[src/rtl/vc_arb_pkg.sv]
// Shared types and the round-robin search helper for the credit-gated link arbiter.
package vc_arb_pkg;

   typedef enum logic {
      ARB_IDLE   = 1'b0,
      ARB_LOCKED = 1'b1
   } arb_state_t;

   localparam int RR_MAX_REQ = 32;

   typedef struct packed {
      logic       found;
      logic [4:0] idx;
   } rr_pick_t;

   // First set bit of valid, scanning ptr, ptr+1, ... modulo num (num <= RR_MAX_REQ).
   function automatic rr_pick_t rr_pick(input logic [RR_MAX_REQ-1:0] valid,
                                        input int unsigned ptr,
                                        input int unsigned num);
      rr_pick_t    r;
      int unsigned j;
      r = '0;
      for (int unsigned k = 0; k < RR_MAX_REQ; k++) begin
         j = ptr + k;
         if (j >= num) j = j - num;
         if (!r.found && (k < num) && valid[j[4:0]]) begin
            r.found = 1'b1;
            r.idx   = j[4:0];
         end
      end
      return r;
   endfunction

endpackage

[src/rtl/vc_link_arbiter_rr_picker.sv]
// Combinational rotate/priority-encode of N request valids starting at ptr.
module rr_picker
   import vc_arb_pkg::*;
#(
   parameter int N = 4,
   parameter int W = 2
) (
   input  logic [N-1:0] valid,
   input  logic [W-1:0] ptr,
   output logic         found,
   output logic [W-1:0] idx
);

   rr_pick_t pick;

   always_comb begin
      pick  = rr_pick(RR_MAX_REQ'(valid), 32'(ptr), N);
      found = pick.found;
      idx   = W'(pick.idx);
   end

endmodule

[src/rtl/vc_link_arbiter.sv]
// Packet-granular round-robin arbiter sharing one registered valid/credit link
// among NUM_REQ ready/valid requesters; issue is gated by a receiver credit count.
module vc_link_arbiter
   import vc_arb_pkg::*;
#(
   parameter int NUM_REQ    = 4,
   parameter int DATA_WIDTH = 8,
   parameter int CREDITS    = 7,
   localparam int CTR_W     = $clog2(CREDITS + 1),
   localparam int SRC_W     = (NUM_REQ > 1) ? $clog2(NUM_REQ) : 1
) (
   input  logic                          clk,
   input  logic                          reset_n,
   input  logic [NUM_REQ-1:0]            in_valid,
   input  logic [NUM_REQ*DATA_WIDTH-1:0] in_data,
   input  logic [NUM_REQ-1:0]            in_last,
   output logic [NUM_REQ-1:0]            in_ready,
   output logic                          out_valid,
   output logic [DATA_WIDTH-1:0]         out_data,
   output logic                          out_last,
   output logic [SRC_W-1:0]              out_src,
   input  logic                          credit_in,
   output logic [CTR_W-1:0]              credit_cnt,
   output logic                          credit_overflow,
   output logic                          dbg_state
);

   localparam logic [CTR_W-1:0] CREDIT_MAX = CTR_W'(CREDITS);
   localparam logic [SRC_W-1:0] LAST_IDX   = SRC_W'(NUM_REQ - 1);

   arb_state_t            state, state_next;
   logic [SRC_W-1:0]      lock_src, rr_ptr, grant, pick_idx;
   logic                  pick_found, grant_valid, grant_last, fire;
   logic [DATA_WIDTH-1:0] grant_data;

   rr_picker #(.N(NUM_REQ), .W(SRC_W)) u_picker (
      .valid (in_valid),
      .ptr   (rr_ptr),
      .found (pick_found),
      .idx   (pick_idx)
   );

   // Handshake: a beat transfers on a cycle where in_valid[i] and in_ready[i]
   // are both high; in_ready depends only on registered state and in_valid,
   // never on credit_in, so a returned credit is spendable one cycle later.
   always_comb begin
      grant       = (state == ARB_LOCKED) ? lock_src : pick_idx;
      grant_valid = (state == ARB_LOCKED) ? in_valid[lock_src] : pick_found;
      fire        = grant_valid && (credit_cnt != '0);
      grant_data  = in_data[int'(grant)*DATA_WIDTH +: DATA_WIDTH];
      grant_last  = in_last[grant];
      in_ready    = '0;
      if (fire) in_ready[grant] = 1'b1;
   end

   always_comb begin
      state_next = state;
      if (fire) state_next = grant_last ? ARB_IDLE : ARB_LOCKED;
   end

   always_ff @(posedge clk or negedge reset_n) begin
      if (!reset_n) begin
         state           <= ARB_IDLE;
         lock_src        <= '0;
         rr_ptr          <= '0;
         out_valid       <= 1'b0;
         out_data        <= '0;
         out_last        <= 1'b0;
         out_src         <= '0;
         credit_cnt      <= CREDIT_MAX;
         credit_overflow <= 1'b0;
      end else begin
         state     <= state_next;
         out_valid <= fire;
         if (fire && !grant_last) lock_src <= grant;
         // Pointer only advances at packet end, so a stalled packet keeps priority.
         if (fire && grant_last) rr_ptr <= (grant == LAST_IDX) ? '0 : grant + 1'b1;
         if (fire) begin
            out_data <= grant_data;
            out_last <= grant_last;
            out_src  <= grant;
         end
         case ({fire, credit_in})
            2'b10:   credit_cnt <= credit_cnt - 1'b1;
            2'b01: begin
               if (credit_cnt == CREDIT_MAX) credit_overflow <= 1'b1;
               else                          credit_cnt      <= credit_cnt + 1'b1;
            end
            default: ;
         endcase
      end
   end

   assign dbg_state = state;

endmodule

[config.mk]
export PLATFORM = ihp-sg13g2
export DESIGN_NAME = vc_link_arbiter
export DESIGN_NICKNAME = d
export VERILOG_FILES = /design/src/rtl/vc_arb_pkg.sv /design/src/rtl/vc_link_arbiter_rr_picker.sv /design/src/rtl/vc_link_arbiter.sv
export SDC_FILE = /design/constraint.sdc
export NUM_CORES = 1
export LEC_CHECK = 0
export BUFFER_PORTS_ARGS = -buffer_cell sg13g2_buf_2
export CORE_UTILIZATION = 50
export CTS_CLUSTER_DIAMETER = 200
export DETAILED_ROUTE_END_ITERATION = 10
export HOLD_SLACK_MARGIN = 0.1
export PLACE_DENSITY_LB_ADDON = 0.1
export SYNTH_ARGS = -nofsm -noshare
export SYNTH_HDL_FRONTEND = slang
export SYNTH_HIERARCHICAL = 1
export SYNTH_SLANG_ARGS = --single-unit
[constraint.sdc]
create_clock -name clk -period 3.9 [get_ports clk]
set_input_delay 0.195 -clock clk [delete_from_list [all_inputs] [get_ports clk]]
set_output_delay 0.195 -clock clk [all_outputs]
set_load 0.005 [all_outputs]
* Word-level counts from Yosys, hierarchy flattened
Cells that the tools add are included.
** Cells by class
- Add/sub/neg operators :: 10
- Multiply operators :: 0
- Divide/modulo/power cells :: 0
- Magnitude comparators :: 11
- Eq/ne operators :: 5
- Shifts and indexed selects :: 1
- Multiplexer cells :: 29
- Bitwise gates (word level) :: 0
- Reduce and logical (&&, ||, !) cells :: 15
** Operators with widths (number)
- 32-bit by 3-bit >= comparator with 1-bit output (second input constant) :: 3
- 32-bit by 6-bit variable part select with 8-bit output :: 1
- 5-bit by 6-bit less-than comparator with 1-bit output (second input constant) :: 4
- 6-bit two-way mux :: 4
- 1-bit binary-select mux with 5-bit select :: 4
- 5-bit two-way mux :: 4
- 5-bit by 3-bit subtractor with 5-bit output (second input constant) :: 3
- 1-bit two-way mux :: 9
- 1-bit logical AND :: 7
- 2-bit by 2-bit adder with 3-bit output (second input constant) :: 2
- 2-bit by 3-bit less-than comparator with 1-bit output (second input constant) :: 2
- 3-bit case mux with 2 select lines :: 1
- 1-bit binary-select mux with 2-bit select :: 2
- 2-bit equality test (second input constant) :: 2
- 1-bit zero test :: 4
- 2-bit two-way mux :: 2
- 4-bit two-way mux :: 1
- 2-bit AND reduction :: 2
- 2-bit by 3-bit subtractor with 4-bit output (second input constant) :: 1
- 2-bit by 1-bit adder with 3-bit output (second input constant) :: 1
- 3-bit by 1-bit adder with 3-bit output (second input constant) :: 1
- 3-bit equality test (second input constant) :: 1
- 2-bit by 3-bit >= comparator with 1-bit output (second input constant) :: 1
- 3-bit two-way mux :: 1
- other kinds (8) :: 8
** Storage, ports and cells
- Register bits after elaboration :: 21
- Bits in latches :: 0
- RAM bits :: 0
- Memory bits (read-only) :: 0
- Input bits :: 43
- Output and inout bits :: 21
- Logic and storage cells :: 80
- Memories kept :: 0

* Logic depth before layout (Yosys ltp)
Gate-level depths: netlist (run 1).
- Word-level depth :: 20
- Depth in mapped cells :: 8
- Gate-level depth less buffers :: 7

* Cells and area by module
Netlist (run 1), hierarchy kept.
** Modules (own cells, without submodules)
- vc_link_arbiter :: times used 1, cells each 101, area an instance 2224.5 um^2, sequential area each 1028.8 um^2
- rr_picker :: times used 1, cells each 14, area an instance 136.1 um^2, sequential area each 0.0 um^2

* Least setup slack after synthesis (run 1)
No wires, ideal clock.
- Path type :: register to register
- From :: reg rr_ptr[1]
- To :: reg lock_src[0]
- Arrival time :: 1340 ps
- Setup slack :: 2437 ps
- Stages on the path, launching flop included :: 8
- Path buffers :: 1
- Period minus slack after synthesis :: 1463 ps
- Cell sequence :: dfrbpq_1 > mux2_1 > a221oi_1 > mux2_2 > buf_8 > mux4_1 > nor3_1 > mux2_1
** Between the ends
- Cells in the longest elaborated chain, start to end :: 19
- Elaborated cells between the ends (all ways) :: 40
- Classes of those cells :: add/sub: 7; order compare: 4; mux: 20; reduce/logical: 9
** RTL lines
- from (decl) :: RTL line vc_link_arbiter.sv:32 : logic [SRC_W-1:0] lock_src, rr_ptr, grant, pick_idx;
- from (signal assigned) :: RTL line vc_link_arbiter.sv:77 : if (fire && grant_last) rr_ptr <= (grant == LAST_IDX) ? '0 : grant + 1'b1;
- branches (longest 13 deep; another with 32-bit by 3-bit >= comparator with 1-bit output)
- 6-bit two-way mux (*) :: RTL line vc_arb_pkg.sv:26 : if (!r.found && (k < num) && valid[j[4:0]]) begin
- via pick_idx[0] :: RTL line vc_link_arbiter.sv:32
- 2-bit two-way mux (*) :: RTL line vc_link_arbiter.sv:47 : grant = (state == ARB_LOCKED) ? lock_src : pick_idx;
- 1-bit binary-select mux with 2-bit select :: RTL line vc_link_arbiter.sv:51 : grant_last = in_last[grant];
- 1-bit two-way mux (not written as such) :: RTL line vc_link_arbiter.sv:51
- 1-bit zero test :: RTL line vc_link_arbiter.sv:75 : if (fire && !grant_last) lock_src <= grant;
- 1-bit logical AND :: RTL line vc_link_arbiter.sv:75
- to (signal assigned) :: RTL line vc_link_arbiter.sv:75
- to (decl) :: RTL line vc_link_arbiter.sv:32
Mark *: on every way through the listed nets, which the timed path passes. The select of a mux whose other input is x is not followed.
A chain may end at the register's enable or synchronous reset.

* Final worst setup path (run 1)
- From :: reg rr_ptr[1]
- To :: out in_ready[2]
** Between the ends
- Cells in the longest elaborated chain, start to end :: 20
- Elaborated cells between the ends (all ways) :: 42
- Classes of those cells :: add/sub: 7; order compare: 6; mux: 21; reduce/logical: 8
** RTL lines
- branches (longest 13 deep; another with 32-bit by 3-bit >= comparator with 1-bit output)
- 6-bit two-way mux (*) :: RTL line vc_arb_pkg.sv:26
- via pick_idx[0] :: RTL line vc_link_arbiter.sv:32
- 2-bit two-way mux (*) :: RTL line vc_link_arbiter.sv:47
- 2-bit by 3-bit less-than comparator with 1-bit output (not written as such) or 2-bit by 1-bit >= comparator with 1-bit output (tied branches) :: RTL line vc_link_arbiter.sv:53 : if (fire) in_ready[grant] = 1'b1;
- 1-bit logical AND (not written as such) :: RTL line vc_link_arbiter.sv:53
- 1-bit two-way mux (not written as such) :: RTL line vc_link_arbiter.sv:53
- 1-bit demux with 2-bit select (*) :: RTL line vc_link_arbiter.sv:53
- 4-bit two-way mux (*) :: RTL line vc_link_arbiter.sv:53
- to (decl) :: RTL line vc_link_arbiter.sv:17 : output logic [NUM_REQ-1:0] in_ready,
Marked as above.

==> run summary, run 1 <==
Outcome -> finished, final reports clean
Drt drc -> 0
Grt total ovfl -> 0
Proportion of synthesized area in mux cells -> 31.6%
Via density -> 6.11
# Taps -> 0
CTS tree -> built
Leak pwr -> 108 nW
Final Skew -> 0.0107 ns
First-pass GRT wire length -> 8550 um
Fin util -> 67.9%
Req. time, crit path -> 3.70 ns
Antenna viol nets, final -> 0
Worst slew pin tran -> 0.320 ns
Post-CTS sizing -> 0
Die area -> 0.0108 mm2
Vias in the first global route -> 1227
Xor-xnor portion of the synthesized cell area -> 0.615%
Worst path max stage delay -> 0.27 ns
Slowest-stage cell, CP -> mux2_2
Fin. max-slew vios -> 0
Post-synthesis register bit count -> 21
CTS Buf Count -> 5
Kind of critical path -> flop to output port
Final HPWL DP -> 4570 um
RSZ-0062 raised after global routing -> false
Final setup violation count -> 0
Port bufs -> 63
Max-cap violations -> 0
Syn Inst Count -> 115
Total track usage -> 7.37%
Fraction of the cycle the final worst path needs -> 44.8%
Unique masters post-synth -> 24
Fraction of the mapped netlist area in simple logic gates -> 12.5%
Die width -> 104 um
Synthesized area per cell -> 20.5 um2
YS warnings -> 4
Cell taking the most area after synthesis -> dfrbpq_1
Area share of the largest cell type after synthesis -> 43.6%
Largest family of logic cells by synthesized area -> multiplexers
Routed WL -> 5480 um
Final hold vios -> 0
DP Worst Slack -> 2.23 ns
Compound-Gate Fraction of Synth Area -> 6.00%
Fill count -> 210
CTS Hold Bufs -> 0
DRT iter0 DRCs -> 93
Share of cells above drive strength 1 -> 37.4%
Clock sinks -> 21
Diode count -> 0
Commonest non-fill, non-tap cells in the layout -> 68 x buf_2, 21 x dfrbpq_1, 19 x mux2_1, 13 x inv_1, 10 x mux4_1
Final net count -> 229
Routability congestion estimate -> 0.531
Setup_tns -> 0 ns
Initial Utilization -> 53.9%
Area growth, synth to finish -> 25.9%
Root buf cell -> buf_2
Mapped Nets -> 158
Initial antenna violation count -> 0
Post-synth top flop -> dfrbpq_1
Worst setup margin -> 2.15 ns
Ports -> 64
Detailed-router iteration count before antenna repair -> 4
Post CTS Setup Buffer Count -> 0
VDD IR-drop max -> 3.22 mV
Worst-path fanout max -> 8
Setup crit end kind -> output port
Highest clock rate -> 572 MHz
Mapped cell area -> 0.00236 mm2
Pin count of the biggest net entering global routing -> 9
CP Launch Type -> flop
Clock Latency Late Sink -> 0.20 ns
Clock buffer depth -> 2
Worst hold path type -> primary input to asynchronous set/reset pin
Seq/Total Area, Yosys -> 43.6%
Synth area leaders -> dfrbpq_1 44%, mux4_1 16%, mux2_1 15%
Pwr Density -> 397 mW/mm2
Wirelength per Cell -> 29.3 um
Worst hold margin -> 0.231 ns
Most common cell after layout, fill and taps aside -> buf_2
Vias -> 1142
Fin crit period -> 1.75 ns
Max-fanout violation count -> 0
Die Ht -> 104 um
# rows -> 17
Slew HR -> 87.2%
CP Cell Sequence -> mux2_1 > a221oi_1 > mux2_2 > buf_1 > nor3_1 > buf_2
H-tree depth -> 2
CTS clock-pin slew for the worst setup and hold paths -> 0.07 ns
WP data arrival -> 1.55 ns
Core area -> 0.00438 mm2
[layout make-up]
type,instances,area [um2],share of cell area (%)
Multi-Input combinational cell,77,1200,40.3
Sequential cell,21,1030,34.6
Timing Repair Buffer,70,622,20.9
Inverter,11,61.7,2.08
Clock buffer,5,45.4,1.53
Clock inverter,3,16.3,0.549
[cell usage after synthesis, types with 2 or more instances]
| library cell | instances |
|---|---|
| buf_2 | 3 |
| mux4_1 | 10 |
| nand4_1 | 3 |
| nand2_1 | 5 |
| or4_1 | 2 |
| nor2b_1 | 2 |
| mux2_1 | 19 |
| nor3_1 | 6 |
| nor2_1 | 3 |
| inv_1 | 10 |
| nand2b_1 | 5 |
| a221oi_1 | 2 |
| a21oi_1 | 6 |
| o21ai_1 | 5 |
| dfrbpq_1 | 21 |
| and2_1 | 5 |
[metal layers]
metal / GRT usage (%) / up-vias / wire length [um]
Metal5: 0 / - / 7
Metal4: 0.0911 / 4 / 120
Metal3: 10.3 / 27 / 2250
Metal2: 20.4 / 520 / 3100
Metal1: - / 591 / -
[cells by family (layout without fill, tap and decap cells)]
kind of cell           count (synthesis)  in the layout
XOR/XNOR                               1              1
buffers and inverters                 17             89
AO/OA/AOI/OAI                         14             14
multiplexers                          30             30
flip-flops                            21             21
AND/OR/NAND/NOR                       32             32
[stage by stage]
stage                     total power, mW  cell area (um2)  std cells
after floorplan                     0.956             2360        115
after global placement               1.09             2910        179
after detailed placement             1.11             2910        179
after CTS                            1.18             2970        187
after global routing                 1.25             2970        187
final                                1.18             2970        187
[final timing paths]
kind	depth (start not counted)	slack (ns)	startpoint	to
min in group clk	3	0.29	credit_in	credit_cnt[1]
hold reg to reg	1	0.30	credit_overflow	credit_overflow
setup reg to reg	6	2.17	rr_ptr[1]	lock_src[1]
max in group asynchronous	2	3.35	reset_n	out_data[3]
setup / recovery	6	2.15	rr_ptr[1]	in_ready[2]
hold / removal	1	0.23	reset_n	credit_cnt[0]
[registers in the layout (all words and copies together) (netlist names), 2 cells and up]
| signal | count |
|---|---|
| out_data | 8 |
| rr_ptr | 2 |
| out_src | 2 |
| lock_src | 2 |
| credit_cnt | 3 |
[power breakdown]
group	internal [mW]	switching [mW]
logic	0.361	0.242
registers	0.446	0.0532
clock network	0.0280	0.0488
[worst max-delay path: cells and delay by family, from the launching register on]
family,cells,cell delay (ns)
buf+inv,2,0.33
compound gates,1,0.22
mux,2,0.46
flops,1,0.26
simple gates,1,0.09
(Power assumes the default switching activity.)
==> inputs of run 2 (changes only) <==
Settings changed: ABC_AREA set to 1.
Clock period 3.9 ns to 1.7 ns, I/O delays scaled along.
==> run summary, run 2 <==
Drt drc -> 0 (unchanged)
Detailed-router iteration count before antenna repair -> 4 (unchanged)
YS warnings -> 4 (unchanged)
Post-route cell area -> 0.00353 mm2 (+19%)
Wire length on Metal4 -> 60 um (-50%)
Die area -> 0.0118 mm2 (+9.8%)
Cell taking the most area after synthesis -> dfrbpq_1
CP Launch Type -> flop
Fraction of the cycle the final worst path needs -> 96.1%
Most common cell after layout, fill and taps aside -> nand2_1
Worst path max stage delay -> 0.21 ns (-0.06 ns)
Total track usage -> 7.05% (-0.32 points)
Crit-path most repeated cell -> nand2_2
Largest regs -> out_data (8), credit_cnt (3)
Port bufs -> 63 (unchanged)
H-tree depth -> 2 (unchanged)
Setup crit end kind -> flop
Area share of the largest cell type after synthesis -> 37.9% (-5.7 points)
Pin count of the biggest net entering global routing -> 9 (unchanged)
Routed WL -> 5870 um (+7.3%)
Largest Register -> out_data
First-pass GRT wire length -> 9580 um (+12%)
Highest clock rate -> 612 MHz
Wire length on Metal3 -> 2760 um (+23%)
WP data arrival -> 1.69 ns (+0.14 ns)
Final hold vios -> 0 (unchanged)
RSZ-0062 raised after global routing -> true
Largest register FFs -> 8 (unchanged)
Wirelength per Cell -> 20.0 um (-32%)
Ports -> 64 (unchanged)
Final Skew -> 0.00563 ns (-0.00511 ns)
Worst slew pin tran -> 0.225 ns (-0.0953 ns)
CTS Buf Count -> 5 (unchanged)
Root buf cell -> buf_4
CTS tree -> built
Vias -> 1523 (+33%)
DR top layer -> Metal4
Top cells by count, synth -> 73 x nand2_1, 21 x dfrbpq_1, 16 x inv_1
Final net count -> 335 (+46%)
Final setup violation count -> 0 (unchanged)
Fin. max-slew vios -> 0 (unchanged)
Most frequent cell after synthesis -> nand2_1
Clock buffer depth -> 2 (unchanged)
Clock Latency Late Sink -> 0.19 ns (about the same)
Vias in the first global route -> 1602 (+31%)
Die width -> 109 um (+4.8%)
Post-synth top flop -> dfrbpq_1
# Taps -> 0 (unchanged)
Synth area leaders -> dfrbpq_1 38%, nand2_1 20%, mux2_1 5.3%
Post-synthesis register bit count -> 21 (unchanged)
Mapped cell area -> 0.00271 mm2 (+15%)
Kind of critical path -> flop to flop
Area after DPL -> 0.00332 mm2 (+14%)
Die Ht -> 109 um (+4.8%)
Req. time, crit path -> 1.76 ns (-1.94 ns)
Slew HR -> 91.0% (+3.8 points)
Syn Inst Count -> 204 (+77%)
CTS clock-pin slew for the worst setup and hold paths -> 0.05 ns (-0.02 ns)
Final HPWL DP -> 4900 um (+7.2%)
Wl on Metal2 -> 3050 um (-1.6%)
Core area -> 0.00524 mm2 (+20%)
Via density -> 5.20 (-15%)
Routability congestion estimate -> 0.578 (+8.8%)
Max-cap violations -> 0 (unchanged)
# rows -> 19 (+2)
Fin crit period -> 1.63 ns
Seq/Total Area, Yosys -> 37.9% (-5.7 points)
CP Cell Sequence -> buf_8 > inv_8 > nand2_2 > nand2_2 > nor2_2 > nand4_1 > nand3_1 > nor2_1 > a21oi_2 > nor2_2 > and2_1 > nor3_2 > nand2b_1 > nand2_2 > nand2_1 > o21ai_1
Slowest-stage cell, CP -> dfrbpq_2
Mapped Nets -> 247 (+56%)
Outcome -> finished, final reports clean
Worst hold path type -> primary input to flop
Max-fanout violation count -> 0 (unchanged)
DRT iter0 DRCs -> 82 (-12%)
Antenna viol nets, final -> 0 (unchanged)
Share of cells above drive strength 1 -> 37.2% (-0.23 points)
Commonest non-fill, non-tap cells in the layout -> 71 x nand2_1, 68 x buf_2, 20 x dfrbpq_1, 18 x inv_1, 14 x nand2_2
Grt total ovfl -> 0 (unchanged)
Area growth, synth to finish -> 29.9%
Diode count -> 0 (unchanged)
Initial Utilization -> 51.8% (-2.1 points)
Unique masters post-synth -> 26 (+8.3%)
Clock sinks -> 21 (unchanged)
Worst-path fanout max -> 8 (unchanged)
Initial antenna violation count -> 0 (unchanged)
Synthesized area per cell -> 13.3 um2 (-35%)
## run 2: changes by cell type in the layout (fill, tap and decap cells not counted), sizes merged, moves of 4 or more
cell / delta
nand3: +5
mux4: -10
mux2: -12
o21ai: +5
buf: +14
inv: +8
nand4: +8
nand2: +80
nor3: -5
a21oi: -4
nor2: +14
## run 2: layout make-up
| class | instances | area, um2 |
|---|---|---|
| Fill cell | 280 | 1710 |
| Inverter | 19 | 125 |
| Clock buffer | 5 | 72.6 |
| Multi-Input combinational cell | 160 | 1500 |
| Timing Repair Buffer | 85 | 780 |
| Sequential cell | 21 | 1030 |
| Clock inverter | 3 | 16.3 |
## run 2: repair_timing
item	in CTS	in global routing
gates resized for setup	1	12
setup endpoints to repair	3	16
pin swaps	0	8
hold endpoints to repair	1	0
setup buffers	1	7
hold buffers	1	0
## run 2: kinds of logic after synthesis
family | share of synthesized area [%]
XOR/XNOR | 2.67
AO/OA/AOI/OAI | 4.81
multiplexers | 5.35
buffers and inverters | 7.55
AND/OR/NAND/NOR | 41.7
flip-flops | 37.9
## run 2: stage by stage
stage	hold slack [ns]	TNS [ns]	utilization, %	std cells	worst slack [ns]
after floorplan	0.182	0	-	204	0.205
after global routing	0.164	-0.420	67.3	293	-0.0655
after CTS	0.152	0	65.6	286	0.0148
after global placement	0.269	0	63.3	276	0.0257
final	0.155	0	67.3	293	0.0670
after detailed placement	0.266	-0.0143	63.3	276	-0.00741
## run 2: worst max-delay path, delay by kind of cell, from the launching register on
kind	cells	cell delay [ns]
and+or+nand+nor	12	0.94
DFF	1	0.21
AOI/OAI and AO/OA	2	0.20
buffers and inverters	2	0.12
## run 2: metal layers
layer | track usage (%) | up-vias
Metal1 | - | 842
Metal3 | 11.8 | 17
Metal5 | 0 | -
Metal4 | 0 | 0
Metal2 | 17.1 | 664
## run 2: worst paths after layout
kind                                  from               to  slack, ns  cells past startpoint
max                              rr_ptr[0]        rr_ptr[0]       0.07                     16
min                              credit_in  credit_overflow       0.16                      3
max reg2reg                      rr_ptr[0]        rr_ptr[0]       0.07                     16
min reg2reg                credit_overflow  credit_overflow       0.29                      1
max in group asynchronous          reset_n    credit_cnt[1]       0.81                      4
min in group asynchronous          reset_n      out_data[3]       0.44                      2
Power of run 2 is not shown: default switching activity piles up to over one toggle a cycle in this logic, so the estimate is an artifact.
